File: src/rtl/mod_updown_counter_if.sv
// Control/status bundle for mod_updown_counter.
//   master : drives en, up, load, load_val; observes count, tc, wrap, ovf
//   slave  : the counter itself
// en       count enable
// up       direction, 1 = up, 0 = down
// load     synchronous parallel load (overrides en)
// load_val value to load, clamped to MODULUS-1 by the counter
// count    registered count value
// tc       combinational terminal count, used as the next stage's en
// wrap     one-cycle pulse after a wrapping edge
// ovf      sticky wrap/saturation flag, cleared by rst or load
interface mod_updown_counter_if #(
  parameter int WIDTH = 3
);
  logic             en;
  logic             up;
  logic             load;
  logic [WIDTH-1:0] load_val;
  logic [WIDTH-1:0] count;
  logic             tc;
  logic             wrap;
  logic             ovf;

  modport master (
    output en, up, load, load_val,
    input  count, tc, wrap, ovf
  );

  modport slave (
    input  en, up, load, load_val,
    output count, tc, wrap, ovf
  );
endinterface

File: src/rtl/mod_updown_counter.sv
// Parametrised synchronous modulo-MODULUS up/down counter with enable,
// clamped parallel load, wrap or saturate behaviour at the range ends,
// cascade terminal count and sticky overflow.
// Ports:
//   clk  rising-edge clock
//   rst  synchronous reset, active high (count <- RESET_VALUE)
//   bus  mod_updown_counter_if slave modport (see interface header)
// Edge priority: rst > load > en > hold.
module mod_updown_counter #(
  parameter int WIDTH       = 3,
  parameter int MODULUS     = 8,
  parameter int SATURATE    = 0,
  parameter int RESET_VALUE = 0
) (
  input  logic                  clk,
  input  logic                  rst,
  mod_updown_counter_if.slave   bus
);

  if (MODULUS < 2 || MODULUS > (1 << WIDTH) ||
      RESET_VALUE < 0 || RESET_VALUE >= MODULUS) begin : g_bad_params
    $error("mod_updown_counter: illegal MODULUS/RESET_VALUE for WIDTH");
  end

  localparam logic [WIDTH-1:0] TOP   = WIDTH'(MODULUS - 1);
  localparam logic [WIDTH:0]   MOD_X = (WIDTH + 1)'(MODULUS);
  localparam logic [WIDTH-1:0] RST_V = WIDTH'(RESET_VALUE);

  logic [WIDTH-1:0] count_q, count_d;
  logic             wrap_q, wrap_d;
  logic             ovf_q, ovf_d;
  logic             at_top, at_bot, end_hit;

  assign at_top  = (count_q == TOP);
  assign at_bot  = (count_q == '0);
  // End of range in the currently requested direction.
  assign end_hit = bus.up ? at_top : at_bot;

  assign bus.tc    = bus.en & ~bus.load & end_hit;
  assign bus.count = count_q;
  assign bus.wrap  = wrap_q;
  assign bus.ovf   = ovf_q;

  always_comb begin
    count_d = count_q;
    wrap_d  = 1'b0;
    ovf_d   = ovf_q;
    if (bus.load) begin
      // Compare in WIDTH+1 bits so MODULUS = 2^WIDTH is representable.
      count_d = ({1'b0, bus.load_val} < MOD_X) ? bus.load_val : TOP;
      ovf_d   = 1'b0;
    end else if (bus.en) begin
      if (end_hit) begin
        ovf_d = 1'b1;
        if (SATURATE == 0) begin
          count_d = bus.up ? '0 : TOP;
          wrap_d  = 1'b1;
        end
      end else if (bus.up) begin
        count_d = WIDTH'({1'b0, count_q} + 1'b1);
      end else begin
        count_d = WIDTH'({1'b0, count_q} - 1'b1);
      end
    end
  end

  always_ff @(posedge clk) begin
    if (rst) begin
      count_q <= RST_V;
      wrap_q  <= 1'b0;
      ovf_q   <= 1'b0;
    end else begin
      count_q <= count_d;
      wrap_q  <= wrap_d;
      ovf_q   <= ovf_d;
    end
  end

endmodule

File: src/flat_wrapper.sv
// flat-port wrapper written by rule: the top's interface ports become plain ports
module mod_updown_counter_flat 
#(
  parameter int WIDTH       = 3,
  parameter int MODULUS     = 8,
  parameter int SATURATE    = 0,
  parameter int RESET_VALUE = 0
)
  (clk, rst, bus_en, bus_up, bus_load, bus_load_val, bus_count, bus_tc, bus_wrap, bus_ovf);
  mod_updown_counter_if #(.WIDTH(WIDTH)) bus_i ();
  input  logic clk;
  input  logic rst;
  input wire logic [$bits(bus_i.en)-1:0] bus_en;
  input wire logic [$bits(bus_i.up)-1:0] bus_up;
  input wire logic [$bits(bus_i.load)-1:0] bus_load;
  input wire logic [$bits(bus_i.load_val)-1:0] bus_load_val;
  output wire logic [$bits(bus_i.count)-1:0] bus_count;
  output wire logic [$bits(bus_i.tc)-1:0] bus_tc;
  output wire logic [$bits(bus_i.wrap)-1:0] bus_wrap;
  output wire logic [$bits(bus_i.ovf)-1:0] bus_ovf;
  assign bus_i.en = bus_en;
  assign bus_i.up = bus_up;
  assign bus_i.load = bus_load;
  assign bus_i.load_val = bus_load_val;
  assign bus_count = bus_i.count;
  assign bus_tc = bus_i.tc;
  assign bus_wrap = bus_i.wrap;
  assign bus_ovf = bus_i.ovf;
  mod_updown_counter #(.WIDTH(WIDTH), .MODULUS(MODULUS), .SATURATE(SATURATE), .RESET_VALUE(RESET_VALUE)) u_core (.clk(clk), .rst(rst), .bus(bus_i));
endmodule
File: config.mk
export PLATFORM = ihp-sg13g2
export DESIGN_NAME = mod_updown_counter_flat
export DESIGN_NICKNAME = d
export VERILOG_FILES = /design/src/rtl/mod_updown_counter_if.sv /design/src/rtl/mod_updown_counter.sv /design/src/flat_wrapper.sv
export SDC_FILE = /design/constraint.sdc
export NUM_CORES = 1
export LEC_CHECK = 0
export ABC_AREA = 1
export BUFFER_PORTS_ARGS = -buffer_cell sg13g2_buf_2
export CAP_MARGIN = 5
export CORE_AREA = 18 18 81 84
export CTS_CLUSTER_SIZE = 8
export DETAILED_ROUTE_END_ITERATION = 7
export DIE_AREA = 0 0 99 102
export PLACE_DENSITY = 0.33
export SYNTH_ARGS = -nofsm -noshare
export SYNTH_HDL_FRONTEND = slang
export SYNTH_SLANG_ARGS = --single-unit
File: constraint.sdc
create_clock -name clk -period 1 [get_ports clk]
set_input_delay 0.15 -clock clk [delete_from_list [all_inputs] [get_ports clk]]
set_output_delay 0.15 -clock clk [all_outputs]
set_load 0.01 [all_outputs]
File: ihp-sg13g2_excerpts/config.mk
# Some lines of ihp-sg13g2/config.mk
# The design's config.mk overrides what is set with ?=.
export DONT_USE_CELLS += \
sg13g2_lgcp_1 \
sg13g2_sighold \
sg13g2_slgcp_1 \
sg13g2_dfrbp_2
export CORE_MARGIN ?= 17.5
export PLACE_DENSITY ?= 0.65
export MIN_ROUTING_LAYER    ?= Metal2
export MAX_ROUTING_LAYER    ?= Metal5
File: ihp-sg13g2_excerpts/tech.lef
# Some lines of ihp-sg13g2/lef/sg13g2_tech.lef
LAYER Metal2
  TYPE ROUTING ;
  DIRECTION VERTICAL ;
  PITCH 0.48 ;
  WIDTH 0.20 ;
END Metal2
LAYER Metal3
  TYPE ROUTING ;
  DIRECTION HORIZONTAL ;
  PITCH 0.42 ;
  WIDTH 0.20 ;
END Metal3
LAYER Metal4
  TYPE ROUTING ;
  DIRECTION VERTICAL ;
  PITCH 0.48 ;
  WIDTH 0.20 ;
END Metal4
LAYER Metal5
  TYPE ROUTING ;
  DIRECTION HORIZONTAL ;
  PITCH 0.42 ;
  WIDTH 0.20 ;
END Metal5
# Some lines of ihp-sg13g2/lef/sg13g2_stdcell.lef
SITE CoreSite
  CLASS CORE ;
  SIZE 0.48 BY 3.78 ;
END CoreSite
File: ihp-sg13g2_excerpts/setRC.tcl
# Some lines of ihp-sg13g2/setRC.tcl
# kohm/um and pF/um, for estimates until the routed wires are extracted.
set_layer_rc -layer Metal2 -resistance 2.53519E-03 -capacitance 1.69121E-04
set_layer_rc -layer Metal3 -resistance 1.54329E-03 -capacitance 1.82832E-04
set_layer_rc -layer Metal4 -resistance 6.31424E-04 -capacitance 1.66454E-04
set_layer_rc -layer Metal5 -resistance 6.84051E-04 -capacitance 8.57431E-05
set_wire_rc -signal -resistance 2.07259E-03 -capacitance 1.73072E-04
set_wire_rc -clock -resistance 2.48603E-03 -capacitance 1.44812E-04
File: ihp-sg13g2_excerpts/cells.lib
/* Excerpt of the cell library that the flow read, with its values unchanged. Cells: for some kinds
   of gate, the type with the most total area after synthesis. It also covers part of the worst
   setup path after layout. Some of that path's arcs have their delay table, in full. The other
   tables are samples, cut to their first index points. Other cells, attributes and tables are
   omitted. */
/* ihp-sg13g2/lib/sg13g2_stdcell_typ_1p20V_25C.lib */
library (sg13g2_stdcell_typ_1p20V_25C) {
  delay_model : table_lookup;
  capacitive_load_unit (1,pf);
  leakage_power_unit : "1pW";
  time_unit : "1ns";
  voltage_unit : "1V";
  nom_temperature : 25;
  nom_voltage : 1.2;
  operating_conditions (sg13g2_stdcell_typ_1p20V_25C) {
    process : 1;
    temperature : 25;
    voltage : 1.2;
  }
  lu_table_template (TIMING_DELAY_7x7ds1) {
    variable_1 : input_net_transition;
    variable_2 : total_output_net_capacitance;
  }
  power_lut_template (passive_POWER_7x1ds1) {
    variable_1 : input_transition_time;
  }
  cell (sg13g2_a21oi_1) {
    area : 9.072;
    cell_leakage_power : 114.477;
    pin (Y) {
      direction : "output";
      function : "!((A1*A2)+B1)";
    }
    pin (A1) {
      direction : "input";
      capacitance : 0.00301392;
      rise_capacitance : 0.00298592;
      fall_capacitance : 0.00304192;
    }
    pin (A2) {
      direction : "input";
      capacitance : 0.00304949;
      rise_capacitance : 0.00309582;
      fall_capacitance : 0.00300316;
    }
    pin (B1) {
      direction : "input";
      capacitance : 0.00287829;
      rise_capacitance : 0.0029488;
      fall_capacitance : 0.00280779;
    }
  }
  cell (sg13g2_dfrbpq_1) {
    area : 48.9888;
    cell_leakage_power : 510.516;
    pin (Q) {
      direction : "output";
      function : "IQ";
    }
    pin (CLK) {
      direction : "input";
      capacitance : 0.00276968;
      rise_capacitance : 0.00296935;
      fall_capacitance : 0.00253673;
      internal_power () {
        rise_power (passive_POWER_7x1ds1) {
          index_1 ("0.0186, 0.0966");
          values ( \
            "0.0110468, 0.0106605" \
          );
        }
      }
    }
    pin (D) {
      direction : "input";
      capacitance : 0.00141962;
      rise_capacitance : 0.00140953;
      fall_capacitance : 0.00142972;
    }
    pin (RESET_B) {
      direction : "input";
      capacitance : 0.00508666;
      rise_capacitance : 0.00509659;
      fall_capacitance : 0.00507838;
    }
    ff (IQ,IQN) {
      clear : "RESET_B'";
      clocked_on : "CLK";
      next_state : "D";
    }
  }
  cell (sg13g2_nand2_1) {
    area : 7.2576;
    cell_leakage_power : 81.2456;
    pin (Y) {
      direction : "output";
      function : "!(A*B)";
      timing () {
        related_pin : "B";
        timing_sense : negative_unate;
        timing_type : combinational;
        cell_fall (TIMING_DELAY_7x7ds1) {
          index_1 ("0.0186, 0.0966, 0.174, 0.3294, 0.6408, 1.263, 2.5074");
          index_2 ("0.001, 0.0234, 0.039, 0.0648, 0.108, 0.18, 0.3");
          values ( \
            "0.0350609, 0.128175, 0.191859, 0.297118, 0.473446, 0.766725, 1.25585", \
            "0.0596944, 0.16506, 0.229528, 0.335047, 0.5114, 0.805367, 1.2942", \
            "0.0739712, 0.196359, 0.264002, 0.370969, 0.547623, 0.84148, 1.33094", \
            "0.0923331, 0.247586, 0.323694, 0.43819, 0.618674, 0.913244, 1.40263", \
            "0.116725, 0.327295, 0.421046, 0.55329, 0.750662, 1.05624, 1.54838", \
            "0.151386, 0.445147, 0.56843, 0.735453, 0.970356, 1.31214, 1.83084", \
            "0.202186, 0.606791, 0.781096, 1.00635, 1.30755, 1.72415, 2.31785" \
          );
        }
      }
    }
    pin (A) {
      direction : "input";
      capacitance : 0.00288593;
      rise_capacitance : 0.00292764;
      fall_capacitance : 0.00284422;
    }
    pin (B) {
      direction : "input";
      capacitance : 0.00297812;
      rise_capacitance : 0.00309603;
      fall_capacitance : 0.0028602;
    }
  }
  cell (sg13g2_nor2_2) {
    area : 10.8864;
    pin (Y) {
      direction : "output";
      function : "!(A+B)";
      timing () {
        related_pin : "B";
        timing_sense : negative_unate;
        timing_type : combinational;
        cell_rise (TIMING_DELAY_7x7ds1) {
          index_1 ("0.0186, 0.0966, 0.174, 0.3294, 0.6408, 1.263, 2.5074");
          index_2 ("0.001, 0.0234, 0.039, 0.0648, 0.108, 0.18, 0.3");
          values ( \
            "0.0310609, 0.0993172, 0.144975, 0.219761, 0.344584, 0.552478, 0.899323", \
            "0.0515849, 0.133242, 0.179925, 0.255235, 0.380412, 0.588677, 0.935714", \
            "0.062146, 0.161613, 0.212425, 0.289809, 0.415365, 0.623506, 0.970105", \
            "0.0767924, 0.204997, 0.266687, 0.354271, 0.486423, 0.696637, 1.04305", \
            "0.0960221, 0.26652, 0.346924, 0.456857, 0.612191, 0.839146, 1.19266", \
            "0.121341, 0.34647, 0.454533, 0.599503, 0.797765, 1.07213, 1.46405", \
            "0.153764, 0.45101, 0.594452, 0.790402, 1.05603, 1.41106, 1.90204" \
          );
        }
      }
    }
    pin (A) {
      direction : "input";
      capacitance : 0.00580332;
      rise_capacitance : 0.0057576;
      fall_capacitance : 0.00584904;
    }
    pin (B) {
      direction : "input";
      capacitance : 0.00560432;
      rise_capacitance : 0.00575112;
      fall_capacitance : 0.00545751;
    }
  }
  cell (sg13g2_nor3_2) {
    area : 16.3296;
    cell_leakage_power : 185.71;
    pin (Y) {
      direction : "output";
      function : "!(A+B+C)";
    }
    pin (A) {
      direction : "input";
      capacitance : 0.00575969;
      rise_capacitance : 0.00569391;
      fall_capacitance : 0.00582547;
    }
    pin (B) {
      direction : "input";
      capacitance : 0.0057518;
      rise_capacitance : 0.00575015;
      fall_capacitance : 0.00575344;
    }
    pin (C) {
      direction : "input";
      capacitance : 0.00557185;
      rise_capacitance : 0.00574315;
      fall_capacitance : 0.00540054;
    }
  }
}
# Word-level counts from Yosys, hierarchy flattened
# Cells that the tools add are included.
[classes]
addsub = 2
mul = 0
div = 0
order_cmp = 0
n_eq_ne = 1
n_shift = 0
n_mux = 7
n_bitwise = 4
reduce_logical = 5
[op_table]
columns = ["op", "count"]
rows = [
  ["3-bit 2-to-1 mux", 5],
  ["3-bit by 1-bit adder with 3-bit output, second input constant", 1],
  ["3-bit equality test, second input constant", 1],
  ["3-bit zero test", 1],
  ["3-bit OR reduction", 1],
  ["3-bit by 1-bit subtractor with 3-bit output, second input constant", 1],
  ["1-bit bitwise AND", 2],
  ["1-bit 2-to-1 mux", 2],
  ["1-bit inverter", 2],
  ["2-bit AND reduction", 1],
  ["2-bit nonzero test", 1],
  ["2-bit OR reduction", 1],
]
[totals]
register_bits = 5
latch_bits = 0
mem_bits_rw = 0
rom_bits = 0
input_bits = 8
output_inout_bits = 6
wordCells = 22
n_memories = 0

# Depth between registers and ports, before layout
[logic_depth]
ltp_word = 5
mapped_depth = 6
ltp_nobuf = 6

# Worst setup path before layout
# No wires, ideal clock.
[synth_timing]
path_kind = "register -> output"
start = "reg u_core.count_q[1], in the netlist u_core.bus.count[1]"
end = "out bus_tc"
arrival_time_ns = 0.633
required_time_ns = 0.850
setup_slack_ns = 0.217
path_stages_with_launch = 5
n_path_buf = 0
cell_sequence = "dfrbpq_1 > nand2_1 > o21ai_1 > nand2_2 > nor2_1"
[synth_between]
elab_chain_cells = 3
word_cells_on_any_way = 4
cone_classes = "eq/ne: 1; mux: 1; bitwise: 1; reduce/logical: 1"
[synth_lines]
columns = ["item", "line", "rtl"]
rows = [
  ["start: declaration", "mod_updown_counter.sv:29", "logic [WIDTH-1:0] count_q, count_d;"],
  ["start signal: assignment", "mod_updown_counter.sv:73", "count_q <= count_d;"],
  ["3-bit equality test or 3-bit zero test (tied branches)", "mod_updown_counter.sv:34, mod_updown_counter.sv:35", ""],
  ["1-bit 2-to-1 mux (*)", "mod_updown_counter.sv:37", "assign end_hit = bus.up ? at_top : at_bot;"],
  ["1-bit bitwise AND (*)", "mod_updown_counter.sv:39", "assign bus.tc = bus.en & ~bus.load & end_hit;"],
  ["end: declaration", "flat_wrapper.sv:18", "output wire logic [$bits(bus_i.tc)-1:0] bus_tc;"],
]
# Mark *: on every way between the ends. The rest lies on a longest branch, timed or not.

# Final worst setup path
# Same ends and word-level chain as after synthesis.

# The excerpt's cells in the synthesized netlist
[synth_cell_usage]
columns = ["lib_cell", "count", "area_um2"]
rows = [
  ["dfrbpq_1", 5, 244.9],
  ["a21oi_1", 5, 45.4],
  ["nand2_1", 5, 36.3],
  ["nor3_2", 2, 32.7],
  ["nor2_2", 1, 10.9],
  ["types not in the excerpt (12)", 21, 195.8],
  ["total", 39, 566.0],
]

# Worst setup path after layout, arc by arc
# Extracted parasitics: loads include the wires, and delays are computed at the effective capacitance, not at the whole load.
[layout_launch]
path_kind = "register -> output"
launch_clock_arrival_ns = 0.1392
[layout_path_arcs]
columns = ["lib_cell", "pins", "edges", "wire_delay_in_ns", "in_slew_ns", "fanout", "load_pF", "arc_delay_ns", "out_arrival_ns"]
rows = [
  ["dfrbpq_2", "CLK to Q", "rise to rise", 0.0000, 0.0349, 5, 0.0284, 0.2181, 0.3572],
  ["nand2_1", "B to Y", "rise to fall", 0.0004, 0.0688, 1, 0.0038, 0.0634, 0.4210],
  ["o21ai_1", "A1 to Y", "fall to rise", 0.0000, 0.0444, 2, 0.0100, 0.1401, 0.5611],
  ["nand2_2", "B to Y", "rise to fall", 0.0001, 0.1314, 2, 0.0130, 0.0949, 0.6561],
  ["nor2_2", "B to Y", "fall to rise", 0.0001, 0.0596, 1, 0.0044, 0.0533, 0.7094],
  ["buf_2", "A to X", "rise to rise", 0.0000, 0.0430, 1, 0.0122, 0.0850, 0.7944],
]
[layout_path_end]
arrival_time_ns = 0.7946
required_time_ns = 0.8500
setup_slack_ns = 0.0554

==> impl_metrics.yaml <==
outcome:
  status: "complete, no violations"
place:
  gp_congestion: 0.452
  place.detailed.hpwl_um: 1120
  placement.setup.worst_slack_ns: 0.155
  numPortBuffers: 13
sta:
  final_max_slew_viols: 0
  setup-tns-final_ns: 0
  whs_ns: 0.170
  max-slew-margin-rel: 0.944
  tightestPinTransition_ns: 0.140
  pins_over_their_fanout_limit: 0
  min_period_ns: 0.945
  final.period_utilization: 0.945
  achievable-frequency_ghz: 1.06
  finClkSkew_ns: 0.00468
  timing_hold_violations_final: 0
  finalSetupViolations: 0
  rsz0062_at_grt: "true"
  postLayoutSetupSlackWorst_ns: 0.0554
detailed_routing:
  metal2Wirelength_um: 647
  detail_route.vias_per_cell: 5.08
  route.metal3.wl_um: 649
  route.vias.total: 320
  final_antenna_net_count: 0
  pre_repair_dr_iteration_count: 4
  detail_route.iter0.violations: 30
  remaining_drc_errors: 0
  amount_of_wire_on_metal4_after_detailed_routing_um: 45
  drt_wl_total_um: 1340
  route.detailed.wl_per_inst_um: 21.3
grt:
  grt-ovfl-total: 0
  grt_util_metal3: 0.0323
  grt_first_pass_wirelength_um: 2070
  grtUsagemetal4: 0.00282
  grt_use_total: 0.0200
  grt_util_metal2: 0.0465
  first_global_vias: 346
  antenna_found_initial: 0
  grt_start_max_net_pins: 9
  top_usage_layer: "Metal2"
power_and_ir_drop:
  max-vdd-ir-drop_v: 0.00128
  p_leak_uw: 0.200
  p_total_uw: 478
  power_per_cell_area_mw_per_mm2: 617
critical_path:
  worst-endpoint-arrival_ns: 0.79
  crit_required_ns: 0.85
  worst_path_largest_cell_delay_ns: 0.22
  critical_path_sink_type: "primary output"
  critical_path_buf_inv_count: 1
  crit_slowest_cell: "sg13g2_dfrbpq_2"
  crit_family: "flip-flops"
  crit_path_max_fanout: 5
  timing.critical_path.cells: "nand2_1 > o21ai_1 > nand2_2 > nor2_2 > buf_2"
  critPathKind: "reg -> out"
  timing.critical_path.from_type: "flop"
clocking:
  clkSlewWorstSetupHoldPaths_ns: 0.04
  cts-hold-fix-buffers: 0
  ctsHtreeMaxLevel: 1
  cts_num_sinks: 5
  cts_inserted_buffers: 3
  clockBufferDepth: 2
  clock_tree.root_cell: "sg13g2_buf_2"
  clkLatencyLatePin_ns: 0.14
  tritoncts: "done"
finish:
  diodes: 0
  num-fill-cells: 312
  layout-drive-gt1-share: 0.429
  num-nets-final: 72
  fin_util: 0.193
  flow.area_growth_from_synthesis_pct: 36.9
floorplanning:
  area_of_the_die_mm2: 0.0101
  die_w_um: 99
  boundaryPins: 14
  die_h_um: 102
  rows: 17
  core_mm2: 0.00401
  well_tap_count: 0
  initial_core_util: 0.141
logic_synthesis:
  syn_area_per_cell_um2: 14.5
  cell_types_with_the_largest_area_share_after_synthesis: "sg13g2_dfrbpq_1 (43%), sg13g2_a21oi_1 (8.0%), sg13g2_nand2_1 (6.4%)"
  synth_area_leader_cell: "sg13g2_dfrbpq_1"
  ys_types: 17
  post_synthesis_instance_area_um2: 566
  share_of_synthesized_area_occupied_by_flip_flops_and_latches: 0.433
  cell_count_after_synthesis: 39
  synth_largest_type_area_fraction: 0.433
  synth.yosys.warnings: 1
  synth.top_cells.by_count: "sg13g2_a21oi_1 (5), sg13g2_dfrbpq_1 (5), sg13g2_nand2_1 (5)"
  ys_dominant_reg_cell: "sg13g2_dfrbpq_1"
  postSynthRegisterBits: 5
hold_path:
  hp-class: "in -> reg"
run:
  maxcap_violations: 0
[repair_timing]
action	4_1_cts	5_1_grt
resized for setup	2	1
pin swaps	0	2
setup endpoints to repair	1	1
setup buffers	0	1
[final cells by class]
| type | count | area, µm² | area share |
|---|---|---|---|
| clock buffers | 3 | 27.2 | 0.0351 |
| clock inverters | 1 | 5.44 | 0.00703 |
| inverters | 4 | 23.6 | 0.0304 |
| multi-input cells | 29 | 294 | 0.379 |
| flip-flops and latches | 5 | 249 | 0.321 |
| tie cells | 5 | 36.3 | 0.0468 |
| repair buffers | 16 | 140 | 0.180 |
[stage by stage]
step	cell area, µm²	instances
floorplan	595	43
global placement	728	58
detailed placement	728	58
CTS	764	62
global route	775	63
finish	775	63
[state kept, by name, summed over array words and instances, names as in the netlist]
| register | flops |
|---|---|
| u_core.bus.wrap | 1 |
| u_core.bus.count | 3 |
| u_core.bus.ovf | 1 |
[report_power, final]
group	total, µW	switching (µW)	internal, µW
registers	292	7.54	285
logic	71.2	40.3	30.9
clock network	114	52.3	61.8
[routing by layer]
layer   vias up  part of all wire
Metal1      179                 -
Metal2      135              0.48
Metal3        6              0.48
Metal4        0             0.034
Metal5        -                 0
[placed cells by master, fill, tap and decap left out, types with 3 or more instances in the layout]
cell and count:
sg13g2_a21oi_1 5, sg13g2_a22oi_1 3, sg13g2_buf_1 3, sg13g2_buf_2 16
sg13g2_dfrbpq_1 3, sg13g2_inv_1 4, sg13g2_nand2_1 5, sg13g2_tiehi 5
[worst register-to-register path: cells and delay by family (launching register included)]
kind                   cells  stage delay [ns]
AO/OA/AOI/OAI              2             0.20
buffers and inverters      1             0.11
flip-flops                 1             0.22
AND/OR/NAND/NOR            2             0.12
[path summary, 6_finish.rpt]
path	start	endpoint	slack [ns]	cells after the start
worst max-delay path	u_core.bus.count[1]	bus_tc	0.06	5
worst min-delay path	rst	u_core.bus.count[2]	0.17	2
worst max register to register	u_core.bus.count[1]	u_core.bus.ovf	0.24	5
worst min register to register	u_core.bus.ovf	u_core.bus.ovf	0.29	2
[cells by family after synthesis]
kind of cell	Yosys count	share of synthesized area
and+or+nand+nor	16	0.266
AOI/OAI and AO/OA	12	0.221
DFF	5	0.433
buffers and inverters	4	0.0417
xor gates and xnor gates	1	0.0256
other	1	0.0128
(Power assumes the default switching activity.)
